==> config.mk <==
export PLATFORM = ihp-sg13g2
export DESIGN_NAME = skeeball_game_sequencer
export DESIGN_NICKNAME = d
export VERILOG_FILES = /design/src/rtl/skeeball_game_sequencer.sv
export SDC_FILE = /design/constraint.sdc
export NUM_CORES = 1
export LEC_CHECK = 0
export BUFFER_PORTS_ARGS = -buffer_cell sg13g2_buf_2
export CAP_MARGIN = 5
export CORE_MARGIN = 20
export CORE_UTILIZATION = 62
export DETAILED_ROUTE_END_ITERATION = 10
export PLACE_DENSITY = 0.95
export SYNTH_ARGS = -nofsm -noshare
export SYNTH_HDL_FRONTEND = slang
export SYNTH_SLANG_ARGS = --single-unit
==> constraint.sdc <==
create_clock -name clk -period 4.6 [get_ports clk]
set_input_delay 0.92 -clock clk [delete_from_list [all_inputs] [get_ports clk]]
set_output_delay 0.92 -clock clk [all_outputs]
set_load 0.05 [all_outputs]
==> src/rtl/skeeball_game_sequencer.sv <==
// Skeeball game controller: MENU -> PLAYING -> FINISH -> SCORE, scoring and ball counting.
// Latency: outputs registered, one cycle after the sampled input edge; no backpressure (sensor inputs are edge-sampled every cycle).
// Optional high-score tracking enabled by defining SKEEBALL_HIGH_SCORE_EN.
module skeeball_game_sequencer #(
  parameter int NUM_BALLS         = 9,
  parameter int SCORE_W           = 10,
  parameter int FINISH_CYCLES     = 50000000,
  parameter int SCORE_HOLD_CYCLES = 250000000
) (
  input  logic               clk,
  input  logic               reset,
  input  logic               start_btn,
  input  logic [5:0]         hole_hit,
  input  logic               gutter_hit,
  output logic [1:0]         state,
  output logic [SCORE_W-1:0] score,
  output logic [3:0]         balls_left,
  output logic [SCORE_W-1:0] last_score,
  output logic               hit_pulse,
  output logic               game_over,
  output logic [SCORE_W-1:0] high_score
);

  localparam int MAX_CYC = (FINISH_CYCLES > SCORE_HOLD_CYCLES) ? FINISH_CYCLES : SCORE_HOLD_CYCLES;
  localparam int CNT_W   = $clog2(MAX_CYC + 1);

  typedef enum logic [1:0] {
    MENU    = 2'b00,
    PLAYING = 2'b01,
    FINISH  = 2'b10,
    SCORE   = 2'b11
  } state_t;

  state_t             st_q, st_d;
  logic [CNT_W-1:0]   cnt_q, cnt_d;
  logic [SCORE_W-1:0] score_d, last_d;
  logic [3:0]         balls_d;
  logic               hit_d, over_d;

  logic               start_prev, gutter_prev;
  logic [5:0]         hole_prev;
  logic               start_rise, gutter_rise;
  logic [5:0]         hole_rise;

  logic [SCORE_W:0]   hole_value, score_sum;
  logic [SCORE_W-1:0] score_sat;

  assign start_rise  = start_btn & ~start_prev;
  assign gutter_rise = gutter_hit & ~gutter_prev;
  assign hole_rise   = hole_hit & ~hole_prev;

  // Highest hole index wins when several balls register in the same cycle.
  always_comb begin
    hole_value = '0;
    if      (hole_rise[5]) hole_value = (SCORE_W+1)'(100);
    else if (hole_rise[4]) hole_value = (SCORE_W+1)'(50);
    else if (hole_rise[3]) hole_value = (SCORE_W+1)'(40);
    else if (hole_rise[2]) hole_value = (SCORE_W+1)'(30);
    else if (hole_rise[1]) hole_value = (SCORE_W+1)'(20);
    else if (hole_rise[0]) hole_value = (SCORE_W+1)'(10);
  end

  assign score_sum = {1'b0, score} + hole_value;
  assign score_sat = score_sum[SCORE_W] ? '1 : score_sum[SCORE_W-1:0];

  always_comb begin
    st_d    = st_q;
    cnt_d   = cnt_q;
    score_d = score;
    balls_d = balls_left;
    last_d  = last_score;
    hit_d   = 1'b0;
    over_d  = 1'b0;
    case (st_q)
      MENU: begin
        if (start_rise) begin
          st_d    = PLAYING;
          score_d = '0;
          balls_d = 4'(NUM_BALLS);
          cnt_d   = '0;
        end
      end
      PLAYING: begin
        // Any combination of simultaneous hits consumes exactly one ball.
        if ((|hole_rise) || gutter_rise) begin
          balls_d = balls_left - 4'd1;
          if (|hole_rise) begin
            score_d = score_sat;
            hit_d   = 1'b1;
          end
          if (balls_left == 4'd1) begin
            st_d   = FINISH;
            last_d = score_d;
            over_d = 1'b1;
            cnt_d  = '0;
          end
        end
      end
      FINISH: begin
        if (cnt_q == CNT_W'(FINISH_CYCLES - 1)) begin
          st_d  = SCORE;
          cnt_d = '0;
        end else begin
          cnt_d = cnt_q + CNT_W'(1);
        end
      end
      SCORE: begin
        // A start press on the timeout cycle takes precedence over returning to MENU.
        if (start_rise) begin
          st_d    = PLAYING;
          score_d = '0;
          balls_d = 4'(NUM_BALLS);
          cnt_d   = '0;
        end else if (cnt_q == CNT_W'(SCORE_HOLD_CYCLES - 1)) begin
          st_d  = MENU;
          cnt_d = '0;
        end else begin
          cnt_d = cnt_q + CNT_W'(1);
        end
      end
    endcase
  end

  always_ff @(posedge clk) begin
    if (reset) begin
      st_q        <= MENU;
      cnt_q       <= '0;
      score       <= '0;
      balls_left  <= '0;
      last_score  <= '0;
      hit_pulse   <= 1'b0;
      game_over   <= 1'b0;
      start_prev  <= 1'b0;
      gutter_prev <= 1'b0;
      hole_prev   <= '0;
    end else begin
      st_q        <= st_d;
      cnt_q       <= cnt_d;
      score       <= score_d;
      balls_left  <= balls_d;
      last_score  <= last_d;
      hit_pulse   <= hit_d;
      game_over   <= over_d;
      start_prev  <= start_btn;
      gutter_prev <= gutter_hit;
      hole_prev   <= hole_hit;
    end
  end

  assign state = st_q;

`ifdef SKEEBALL_HIGH_SCORE_EN
  always_ff @(posedge clk) begin
    if (reset) begin
      high_score <= '0;
    end else if (over_d && (last_d > high_score)) begin
      high_score <= last_d;
    end
  end
`else
  assign high_score = '0;
`endif

endmodule

==> impl_metrics.csv, run 1 <==
group,metric,value,unit
place,place_area,0.00711,mm2
power_and_ir_drop,powerDensity,192,mW/mm2
worst_setup_path,ff2ff_path_depth,10,
floorplan,nWellTaps,0,
drt,drt-vias-per-instance,5.89,
worst_setup_path,cp.required,4.78,ns
clock_network,cts_buffers,17,
power_and_ir_drop,pwr-share-clk,0.284,
power_and_ir_drop,p_sw_frac,0.219,
drt,firstDrtPassIters,4,
clock_network,clk_path_buf_depth,2,
timing,rsz0062_at_grt,"no",
cells_and_area,final_util,0.757,
cells_and_area,n_antenna_cell,0,
power_and_ir_drop,ir_drop,1310,uV
timing,slew_viol_final,0,
worst_setup_path,cp-startpoint,"hole_hit[5]",
drt,drt-total-wl,11.8,mm
drt,drtIter0Drc,279,
drt,wl_metal2,7.11,mm
clock_network,cts_max_level,4,
floorplan,die_h,141,um
timing,fanout_violations,1,
floorplan,core,0.00991,mm2
cells_and_area,drive_gt1_frac,0.135,
logic_synthesis,synth_cell_types,36,
power_and_ir_drop,finalPower,1440,uW
drt,avgRoutedWirePerCell,23.1,um
worst_setup_path,reg2reg_slack,2.68,ns
global_routing,grt_usage,0.0841,
timing,worstMarginPinSlew,0.415,ns
clock_network,clock-sinks,64,
floorplan,start_util,0.640,
floorplan,die_width,141,um
global_routing,grt_remaining_overflow,0,
clock_network,cts_resized,0,
drt,highest_layer,"Metal5",
drt,ant_nets,0,
place,port_buffers,37,
cells_and_area,fillers,413,
timing,final-setup-viol-count,0,
worst_setup_path,timing.rr.start,"hole_prev[5]",
power_and_ir_drop,power_switching,316,uW
clock_network,clock_latency,0.33,ns
logic_synthesis,yosys_warnings,1,
floorplan,pin_count,48,
worst_setup_path,slowest_delay,0.29,ns
logic_synthesis,synth-seq-cells,64,
flow_run,drv_cap,0,
worst_setup_path,cp_cell_sequence,"buf_2, nor2b_2, buf_1, or2_2, nor3_2, a21oi_1, a221oi_1, nor4_2, nor4_2, nor2_2, a221oi_1",
cells_and_area,layout.nets,524,
logic_synthesis,synthCells,395,
logic_synthesis,avgSynthCellArea,16.1,um2
worst_setup_path,crit_end,"last_score[6]",
clock_network,cts_setup_buffers,0,
timing,fin_tns_setup,0,ns
logic_synthesis,yosys.area.top_type,"dfrbpq_1",
timing,skew,0.00500,ns
drt,wl_metal3,4.10,mm
floorplan,die_area,0.0199,mm2
clock_network,cts_tree,"done",
logic_synthesis,yosysTopAreaCellShare,0.494,
place,globalplace.congestion,0.489,
timing,hold_viol_final,0,
global_routing,grt_pass1_wl,18.3,mm
drt,wl_metal4,629,um
power_and_ir_drop,seq_power_share,0.566,
global_routing,antenna_found_initial,0,
clock_network,root_buffer,"buf_4",
logic_synthesis,synth_top_flop_cell,"dfrbpq_1",
worst_setup_path,critPathKind,"in -> reg",
worst_setup_path,worstPathMaxFanout,8,
floorplan,rows,26,
hold_path,hp-class,"reg -> reg",
place,dpl.hpwl,9.23,mm
timing,fin_crit,2.44,ns
logic_synthesis,ys_seq_area_frac,0.494,
status,outcome,"finished, violations left",
status,violations,"max-fanout violations",
clock_network,path_clk_slew,0.03,ns
logic_synthesis,synth_area,0.00634,mm2
power_and_ir_drop,p_comb_frac,0.150,
timing,slew_headroom,0.835,
cells_and_area,final_area,0.00750,mm2
worst_setup_path,setup.worst_path.end_class,"register",
worst_setup_path,worstReg2RegEnd,"last_score[6]",
drt,drc,0,
timing,min_period_over_period,0.530,
timing,fmax,410,MHz
cells_and_area,synthToLayoutAreaGrowth,18.3,%
logic_synthesis,netlist_top_cells_area,"dfrbpq_1 (49%), nor2_1 (6.4%), xnor2_1 (3.9%), xor2_1 (3.9%), a221oi_1 (3.2%)",
worst_setup_path,cp.arrival,2.62,ns
power_and_ir_drop,p_leak,0.193,uW
power_and_ir_drop,p_int,1120,uW
global_routing,grt_pass1_vias,2852,
worst_setup_path,worstSetupStartpointType,"primary input",
drt,num_vias,3014,
global_routing,grt_max_degree,17,
worst_setup_path,cp_slowest_cell,"nor4_2",
timing,whs,0.303,ns
clock_network,cts_hold_buf,0,
==> cell families after synthesis <==
kind of cell / synth area share
other: 0.00229
and+or+nand+nor: 0.267
DFF: 0.494
AOI/OAI and AO/OA: 0.0995
buffers and inverters: 0.0501
muxes: 0.00858
xor gates and xnor gates: 0.0778
==> registers in the layout, summed over array words and instances, names as in the netlist <==
name         count
start_prev       1
balls_left       4
score           10
gutter_prev      1
cnt_q           28
hit_pulse        1
hole_prev        6
state            2
game_over        1
last_score      10
==> cells in the mapped netlist, types with 4 or more instances <==
cell type and instances:
nor2_1 56, xor2_1 17, xnor2_1 17, nor4_1 8, a221oi_1 14, and2_1 12, dfrbpq_1 64, nor3_1 10
a21oi_1 21, o21ai_1 17, nand4_1 5, a21o_1 4, nand2b_1 7, nand3_1 12, nor2b_2 4, or2_1 4
buf_1 15, nand2_1 28, and4_1 4, inv_1 27, nor2b_1 18
==> worst min path at each step <==
| stage | cells past startpoint | to | start |
|---|---|---|---|
| after detailed placement | 2 | last_score[8] | last_score[8] |
| after CTS | 2 | last_score[8] | last_score[8] |
| final | 2 | last_score[8] | last_score[8] |
| after global placement | 2 | score[0] | score[0] |
| after global routing | 2 | last_score[8] | last_score[8] |
| after floorplan | 2 | cnt_q[7] | cnt_q[7] |
==> worst max-delay path, delay by kind of cell <==
family	cells	cell delay, ns
AND/OR/NAND/NOR	6	0.99
AO/OA/AOI/OAI	3	0.48
buffers and inverters	2	0.22
==> final cells by class <==
| type | instances | area (um2) | share of cell area |
|---|---|---|---|
| tie cells | 74 | 537 | 0.0716 |
| inverters | 27 | 147 | 0.0196 |
| clock buffers | 17 | 392 | 0.0522 |
| repair buffers | 48 | 415 | 0.0554 |
| multi-input cells | 282 | 2880 | 0.383 |
| flip-flops and latches | 64 | 3140 | 0.418 |
==> layer usage <==
metal	vias up	track usage
Metal1	1540	-
Metal3	128	0.105
Metal4	2	0.000954
Metal5	-	0
Metal2	1344	0.250
==> power by group through the flow <==
stage | clock network, uW | registers, uW | logic (uW)
global placement | 0 | 820 | 207
CTS | 417 | 814 | 214
detailed placement | 0 | 821 | 212
global route | 434 | 817 | 235
floorplan | 0 | 859 | 122
finish | 409 | 814 | 217
==> per-stage QoR <==
step	std cells	worst slack (ns)
2_1_floorplan	467	2.29
3_3_place_gp	495	2.00
3_5_place_dp	495	1.89
4_1_cts	512	2.20
5_1_grt	512	2.05
6_report	512	2.16
==> cells in the final DEF (no fill, tap or decap) <==
| cell type | count |
|---|---|
| a221oi_1 | 14 |
| buf_1 | 11 |
| nand3_1 | 12 |
| tiehi | 64 |
| o21ai_1 | 17 |
| nand2_1 | 28 |
| buf_4 | 1 |
| nor2_2 | 1 |
| a21o_1 | 4 |
| nand4_1 | 5 |
| nand2b_1 | 7 |
| or2_1 | 4 |
| nor2b_2 | 4 |
| a21oi_1 | 21 |
| dfrbpq_1 | 64 |
| tielo | 10 |
| nor4_2 | 3 |
| xor2_1 | 17 |
| nor4_1 | 8 |
| nor3_2 | 3 |
| buf_2 | 37 |
| inv_1 | 27 |
| and3_1 | 3 |
| and2_1 | 12 |
| nor2_1 | 56 |
| and4_1 | 4 |
| a22oi_1 | 3 |
| nand2b_2 | 2 |
| nand3b_1 | 2 |
| xnor2_1 | 17 |
| buf_8 | 16 |
| mux2_1 | 3 |
| nor3_1 | 10 |
| or2_2 | 2 |
| nor2b_1 | 18 |
| or3_1 | 2 |
Power figures use the tool's default switching activity.
==> run 2: changes to the inputs <==
Settings changed: CORE_UTILIZATION 62 to 58, PLACE_DENSITY 0.95 to 0.91.
Clock period 4.6 ns to 2.3 ns, I/O delays scaled along.
==> run 2 against run 1 <==
  * Hold slack got worse by 0.013 ns
  * Highest routed layer is now Metal4
  * Largest power group unchanged
  * Non-clock buffer count increased by 5
  * Routed wire length is 2.2% lower
  * Final cell count is 0.98% higher
  * Critical endpoint is now last_score[1]
  * The flow still finishes with violations (max-fanout violations)
==> impl_metrics.csv, run 2 (synthesis gave the netlist of run 1 again) <==
group,metric,value,unit
floorplan,pin_count,48,
timing,fanout_violations,1,
drt,wl_metal3,4.22,mm
drt,drc,0,
worst_setup_path,cp.arrival,2.07,ns
global_routing,grt_pass1_wl,18.5,mm
floorplan,rows,26,
power_and_ir_drop,p_int,2250,uW
clock_network,cts_buffers,17,
timing,slew_headroom,0.867,
power_and_ir_drop,power_switching,631,uW
worst_setup_path,worstSetupStartpointType,"register",
cells_and_area,largest_register,"cnt_q",
floorplan,nWellTaps,0,
worst_setup_path,cp_cell_sequence,"nand2b_2, a221oi_1, or2_1, a21oi_1, a221oi_1, nor4_2, nor4_2, nor2_2, a221oi_1",
global_routing,grt_pass1_vias,2968,
clock_network,clock_latency,0.33,ns
worst_setup_path,worstPathMaxFanout,6,
worst_setup_path,cp-startpoint,"hole_prev[2]",
place,dpl.hpwl,9.17,mm
timing,fmax,529,MHz
worst_setup_path,setup.worst_path.end_class,"register",
floorplan,die_h,145,um
clock_network,path_clk_slew,0.03,ns
timing,hold_viol_final,0,
cells_and_area,drive_gt1_frac,0.135,
worst_setup_path,cp_slowest_cell,"nor4_2",
clock_network,cts_tree,"done",
timing,whs,0.290,ns
worst_setup_path,critPathKind,"reg -> reg",
clock_network,cts_setup_buffers,0,
worst_setup_path,slowest_delay,0.29,ns
timing,final-setup-viol-count,0,
cells_and_area,n_antenna_cell,0,
floorplan,die_width,145,um
drt,wl_metal2,6.87,mm
flow_run,drv_cap,0,
clock_network,clk_path_buf_depth,2,
drt,drt-vias-per-instance,5.68,
timing,rsz0062_at_grt,"no",
worst_setup_path,cp.required,2.48,ns
power_and_ir_drop,powerDensity,382,mW/mm2
clock_network,root_buffer,"buf_4",
place,pre_cts_ws,0.138,ns
status,outcome,"finished, violations left",
cells_and_area,top_regs,"cnt_q x28, last_score x10, score x10",
status,violations,"max-fanout violations",
clock_network,cts_resized,0,
drt,avgRoutedWirePerCell,22.4,um
power_and_ir_drop,ir_drop,4180,uV
global_routing,grt_remaining_overflow,0,
timing,fin_tns_setup,0,ns
place,port_buffers,37,
power_and_ir_drop,pwr-share-clk,0.284,
global_routing,grt_usage,0.0779,
worst_setup_path,crit_path_frequent_cell,"a221oi_1",
worst_setup_path,cp_num_buf_inv,0,
drt,ant_nets,0,
place,place_area,0.00715,mm2
timing,fin_ws,0.409,ns
floorplan,die_area,0.0209,mm2
worst_setup_path,path_delay_family,"simple AND/OR/NAND/NOR gates",
timing,worstMarginPinSlew,0.333,ns
drt,drt-total-wl,11.6,mm
clock_network,clock-sinks,64,
worst_setup_path,timing.rr.start,"hole_prev[2]",
power_and_ir_drop,seq_power_share,0.564,
timing,skew,0.00394,ns
drt,firstDrtPassIters,4,
cells_and_area,final_area,0.00754,mm2
drt,drtIter0Drc,252,
place,globalplace.congestion,0.491,
power_and_ir_drop,p_leak,0.209,uW
cells_and_area,largest_register_ffs,28,
cells_and_area,layout.nets,529,
power_and_ir_drop,p_comb_frac,0.152,
cells_and_area,synthToLayoutAreaGrowth,18.9,%
clock_network,cts_max_level,4,
global_routing,antenna_found_initial,0,
floorplan,start_util,0.620,
drt,wl_metal4,488,um
timing,fin_crit,1.89,ns
cells_and_area,layout_common_cells,"dfrbpq_1 (64), tiehi (64), nor2_1 (56), buf_2 (38), nand2_1 (28)",
timing,slew_viol_final,0,
global_routing,grt_max_degree,17,
drt,num_vias,2939,
hold_path,hp-class,"in -> reg",
hold_path,min-delay-start,"start_btn",
clock_network,cts_hold_buf,0,
floorplan,core,0.0102,mm2
power_and_ir_drop,p_sw_frac,0.219,
timing,min_period_over_period,0.822,
[run 2: power groups by stage]
| stage | Combinational, uW | Clock (uW) | Sequential (uW) |
|---|---|---|---|
| detailed placement | 433 | 0 | 1640 |
| CTS | 437 | 834 | 1630 |
| floorplan | 244 | 0 | 1720 |
| global placement | 419 | 0 | 1640 |
| global route | 476 | 872 | 1630 |
| finish | 439 | 819 | 1630 |
[run 2: layout make-up]
| cell class | instances | area, um2 |
|---|---|---|
| timing repair buffer | 53 | 454 |
| sequential | 64 | 3140 |
| inverter | 27 | 147 |
| tie | 74 | 537 |
| clock buffer | 17 | 392 |
| fill | 450 | 2700 |
| multi-input combinational | 282 | 2880 |
[run 2: final timing paths]
kind | cells after the start | endpoint | slack, ns
setup / recovery | 9 | last_score[1] | 0.41
hold / removal | 2 | start_prev | 0.29
setup reg to reg | 9 | last_score[1] | 0.41
hold reg to reg | 2 | cnt_q[7] | 0.29
[run 2: layer usage]
layer   part of all wire  track usage
Metal2              0.59        0.225
Metal3              0.36        0.101
Metal4             0.042      0.00175
Metal5                 0            0
[run 2: metrics by stage]
| step | std cells | utilization | power, uW |
|---|---|---|---|
| 2_1_floorplan | 467 | - | 1960 |
| 3_3_place_gp | 500 | 0.698 | 2060 |
| 3_5_place_dp | 500 | 0.698 | 2070 |
| 4_1_cts | 517 | 0.737 | 2900 |
| 5_1_grt | 517 | 0.737 | 2980 |
| 6_report | 517 | 0.737 | 2880 |
==> run 3: changes to the inputs <==
Settings changed: CORE_UTILIZATION 58 to 52, PLACE_DENSITY 0.91 to 0.86.
Clock period 2.3 ns to 1.7 ns, I/O delays scaled along.
==> run 3 against run 2 <==
  * The run ends with max-fanout violations, negative setup slack unresolved
  * Setup slack got worse by 0.47 ns
  * Critical path depth up 3
  * Hold slack got worse by 0.12 ns
  * Power is 38% higher
  * Clock power grew 36%
  * Design area increased by 6.3%
  * Via count increased by 9.1%
  * Die area grew 8.3%
  * Final cell count up 9.5%
  * Sequential share of layout area decreased by 2.4 points
  * Flip-flop and latch count is the same
  * Clock-buffer cell count did not move
  * Highest routed layer is now Metal5
==> impl_metrics.csv, run 3 (synthesis gave the netlist of run 1 again) <==
group,metric,value,unit
floorplan,die_area,0.0226,mm2
timing,fin_tns_setup,-0.412,ns
worst_setup_path,cp.arrival,1.96,ns
global_routing,grt_max_degree,17,
cells_and_area,final_util,0.689,
drt,drt-vias-per-instance,5.67,
drt,firstDrtPassIters,4,
clock_network,cts_hold_buf,0,
cells_and_area,drive_gt1_frac,0.164,
worst_setup_path,reg2reg_slack,-0.06,ns
floorplan,pin_count,48,
drt,num_vias,3207,
floorplan,nWellTaps,0,
clock_network,path_clk_slew,0.03,ns
global_routing,grt_usage,0.0751,
timing,rsz0062_at_grt,"yes",
worst_setup_path,cp.required,1.90,ns
clock_network,cts_buffers,17,
worst_setup_path,worstReg2RegEnd,"score[3]",
worst_setup_path,cp_num_buf_inv,3,
place,dpl.hpwl,9.28,mm
worst_setup_path,ff2ff_path_depth,12,
worst_setup_path,worstPathMaxFanout,7,
drt,drtIter0Drc,191,
timing,slew_headroom,0.877,
flow_run,drv_cap,0,
worst_setup_path,path_delay_family,"compound AO/OA/AOI/OAI gates",
status,outcome,"finished, violations left",
floorplan,core,0.0116,mm2
cells_and_area,synthToLayoutAreaGrowth,26.4,%
worst_setup_path,cp_cell_sequence,"nor2b_2, nor4_2, a221oi_1, buf_1, o21ai_1, o21ai_1, a21o_1, nor4_2, buf_1, buf_2, nand2_2, o21ai_1",
global_routing,grt_pass1_wl,19.0,mm
global_routing,antenna_found_initial,0,
worst_setup_path,critPathKind,"reg -> reg",
timing,fmax,567,MHz
cells_and_area,n_antenna_cell,0,
hold_path,hold_end,"start_prev",
clock_network,cts_tree,"done",
cells_and_area,largest_register_ffs,28,
worst_setup_path,timing.rr.start,"hole_prev[4]",
timing,min_period_over_period,1.04,
clock_network,cts_max_level,4,
floorplan,start_util,0.545,
timing,fin_crit,1.76,ns
hold_path,worstHoldPathCells,2,
clock_network,clock-sinks,64,
worst_setup_path,setup.worst_path.end_class,"register",
floorplan,die_h,150,um
clock_network,clk_path_buf_depth,2,
cells_and_area,layout_commonest_cell,"tiehi",
worst_setup_path,slowest_delay,0.19,ns
worst_setup_path,worstSetupStartpointType,"register",
drt,avgRoutedWirePerCell,21.4,um
timing,fin_ws,-0.0643,ns
drt,drt-total-wl,12.1,mm
status,violations,"max-fanout violations, negative setup slack",
place,port_buffers,37,
timing,hold_viol_final,0,
place,pre_cts_ws,-0.142,ns
cells_and_area,top_regs,"cnt_q x28, last_score x10, score x10",
clock_network,clock_latency,0.33,ns
clock_network,root_buffer,"buf_4",
worst_setup_path,cp_slowest_cell,"dfrbpq_1",
place,dp.cells,543,
cells_and_area,largest_register,"cnt_q",
cells_and_area,layout.nets,578,
drt,drc,0,
hold_path,min-delay-start,"start_btn",
floorplan,rows,28,
place,globalplace.congestion,0.498,
timing,worstMarginPinSlew,0.308,ns
timing,skew,0.00297,ns
global_routing,grt_pass1_vias,3101,
global_routing,grt_remaining_overflow,0,
cells_and_area,fin_cells,566,
hold_path,hp-class,"in -> reg",
power_and_ir_drop,p_leak,0.269,uW
timing,final-setup-viol-count,12,
worst_setup_path,crit_path_frequent_cell,"o21ai_1",
floorplan,die_width,150,um
timing,fanout_violations,1,
power_and_ir_drop,powerDensity,496,mW/mm2
timing,slew_viol_final,0,
cells_and_area,layout_common_cells,"tiehi (64), dfrbpq_1 (63), buf_1 (55), nor2_1 (54), buf_2 (43)",
drt,ant_nets,0,
power_and_ir_drop,ir_drop,4290,uV
## run 3: changes by cell type in the layout (fill, tap and decap cells not counted), sizes merged
cell and change:
buf +49
## run 3: routing by layer
layer   routed length [um]  vias up  global-route usage
Metal5                  18        -                   0
Metal4                 715        3             0.00145
Metal3                4420      125              0.0993
Metal2                6960     1427               0.214
Metal1                   -     1652                   -
## run 3: final cells by class
type                    instances  area [um2]
multi-input cells             282        2960
inverters                      27         147
fillers                       543        3620
tie cells                      74         537
clock buffers                  17         392
flip-flops and latches         64        3140
repair buffers                102         847
## run 3: worst max path at each step
stage               slack, ns       endpoint  depth (start not counted)     startpoint
floorplan               0.006      cnt_q[22]                         10  balls_left[0]
global placement        -0.08  last_score[6]                         11    hole_hit[0]
detailed placement      -0.14  last_score[1]                         10    hole_hit[4]
global route            -0.13       score[3]                         12   hole_prev[2]
CTS                    0.0007  last_score[1]                          9   hole_prev[2]
finish                  -0.06       score[3]                         12   hole_prev[4]
## run 3: timing repair
item,4_1_cts,5_1_grt
setup buffers,0,8
endpoints found under the setup margin,0,31
resized for setup,0,17
## run 3: power by group
group	total (uW)	internal, uW	switching (uW)
Clock	1110	707	400
Sequential	2200	2150	53.9
Combinational	661	236	426
## run 3: stage by stage
stage / hold WS (ns) / cell area, um2 / total power [uW]
after global routing: 0.142 / 8020 / 4120
after floorplan: 0.264 / 6870 / 2650
final: 0.168 / 8020 / 3970
after global placement: 0.275 / 7490 / 2830
after CTS: 0.153 / 7890 / 3970
after detailed placement: 0.283 / 7490 / 2850
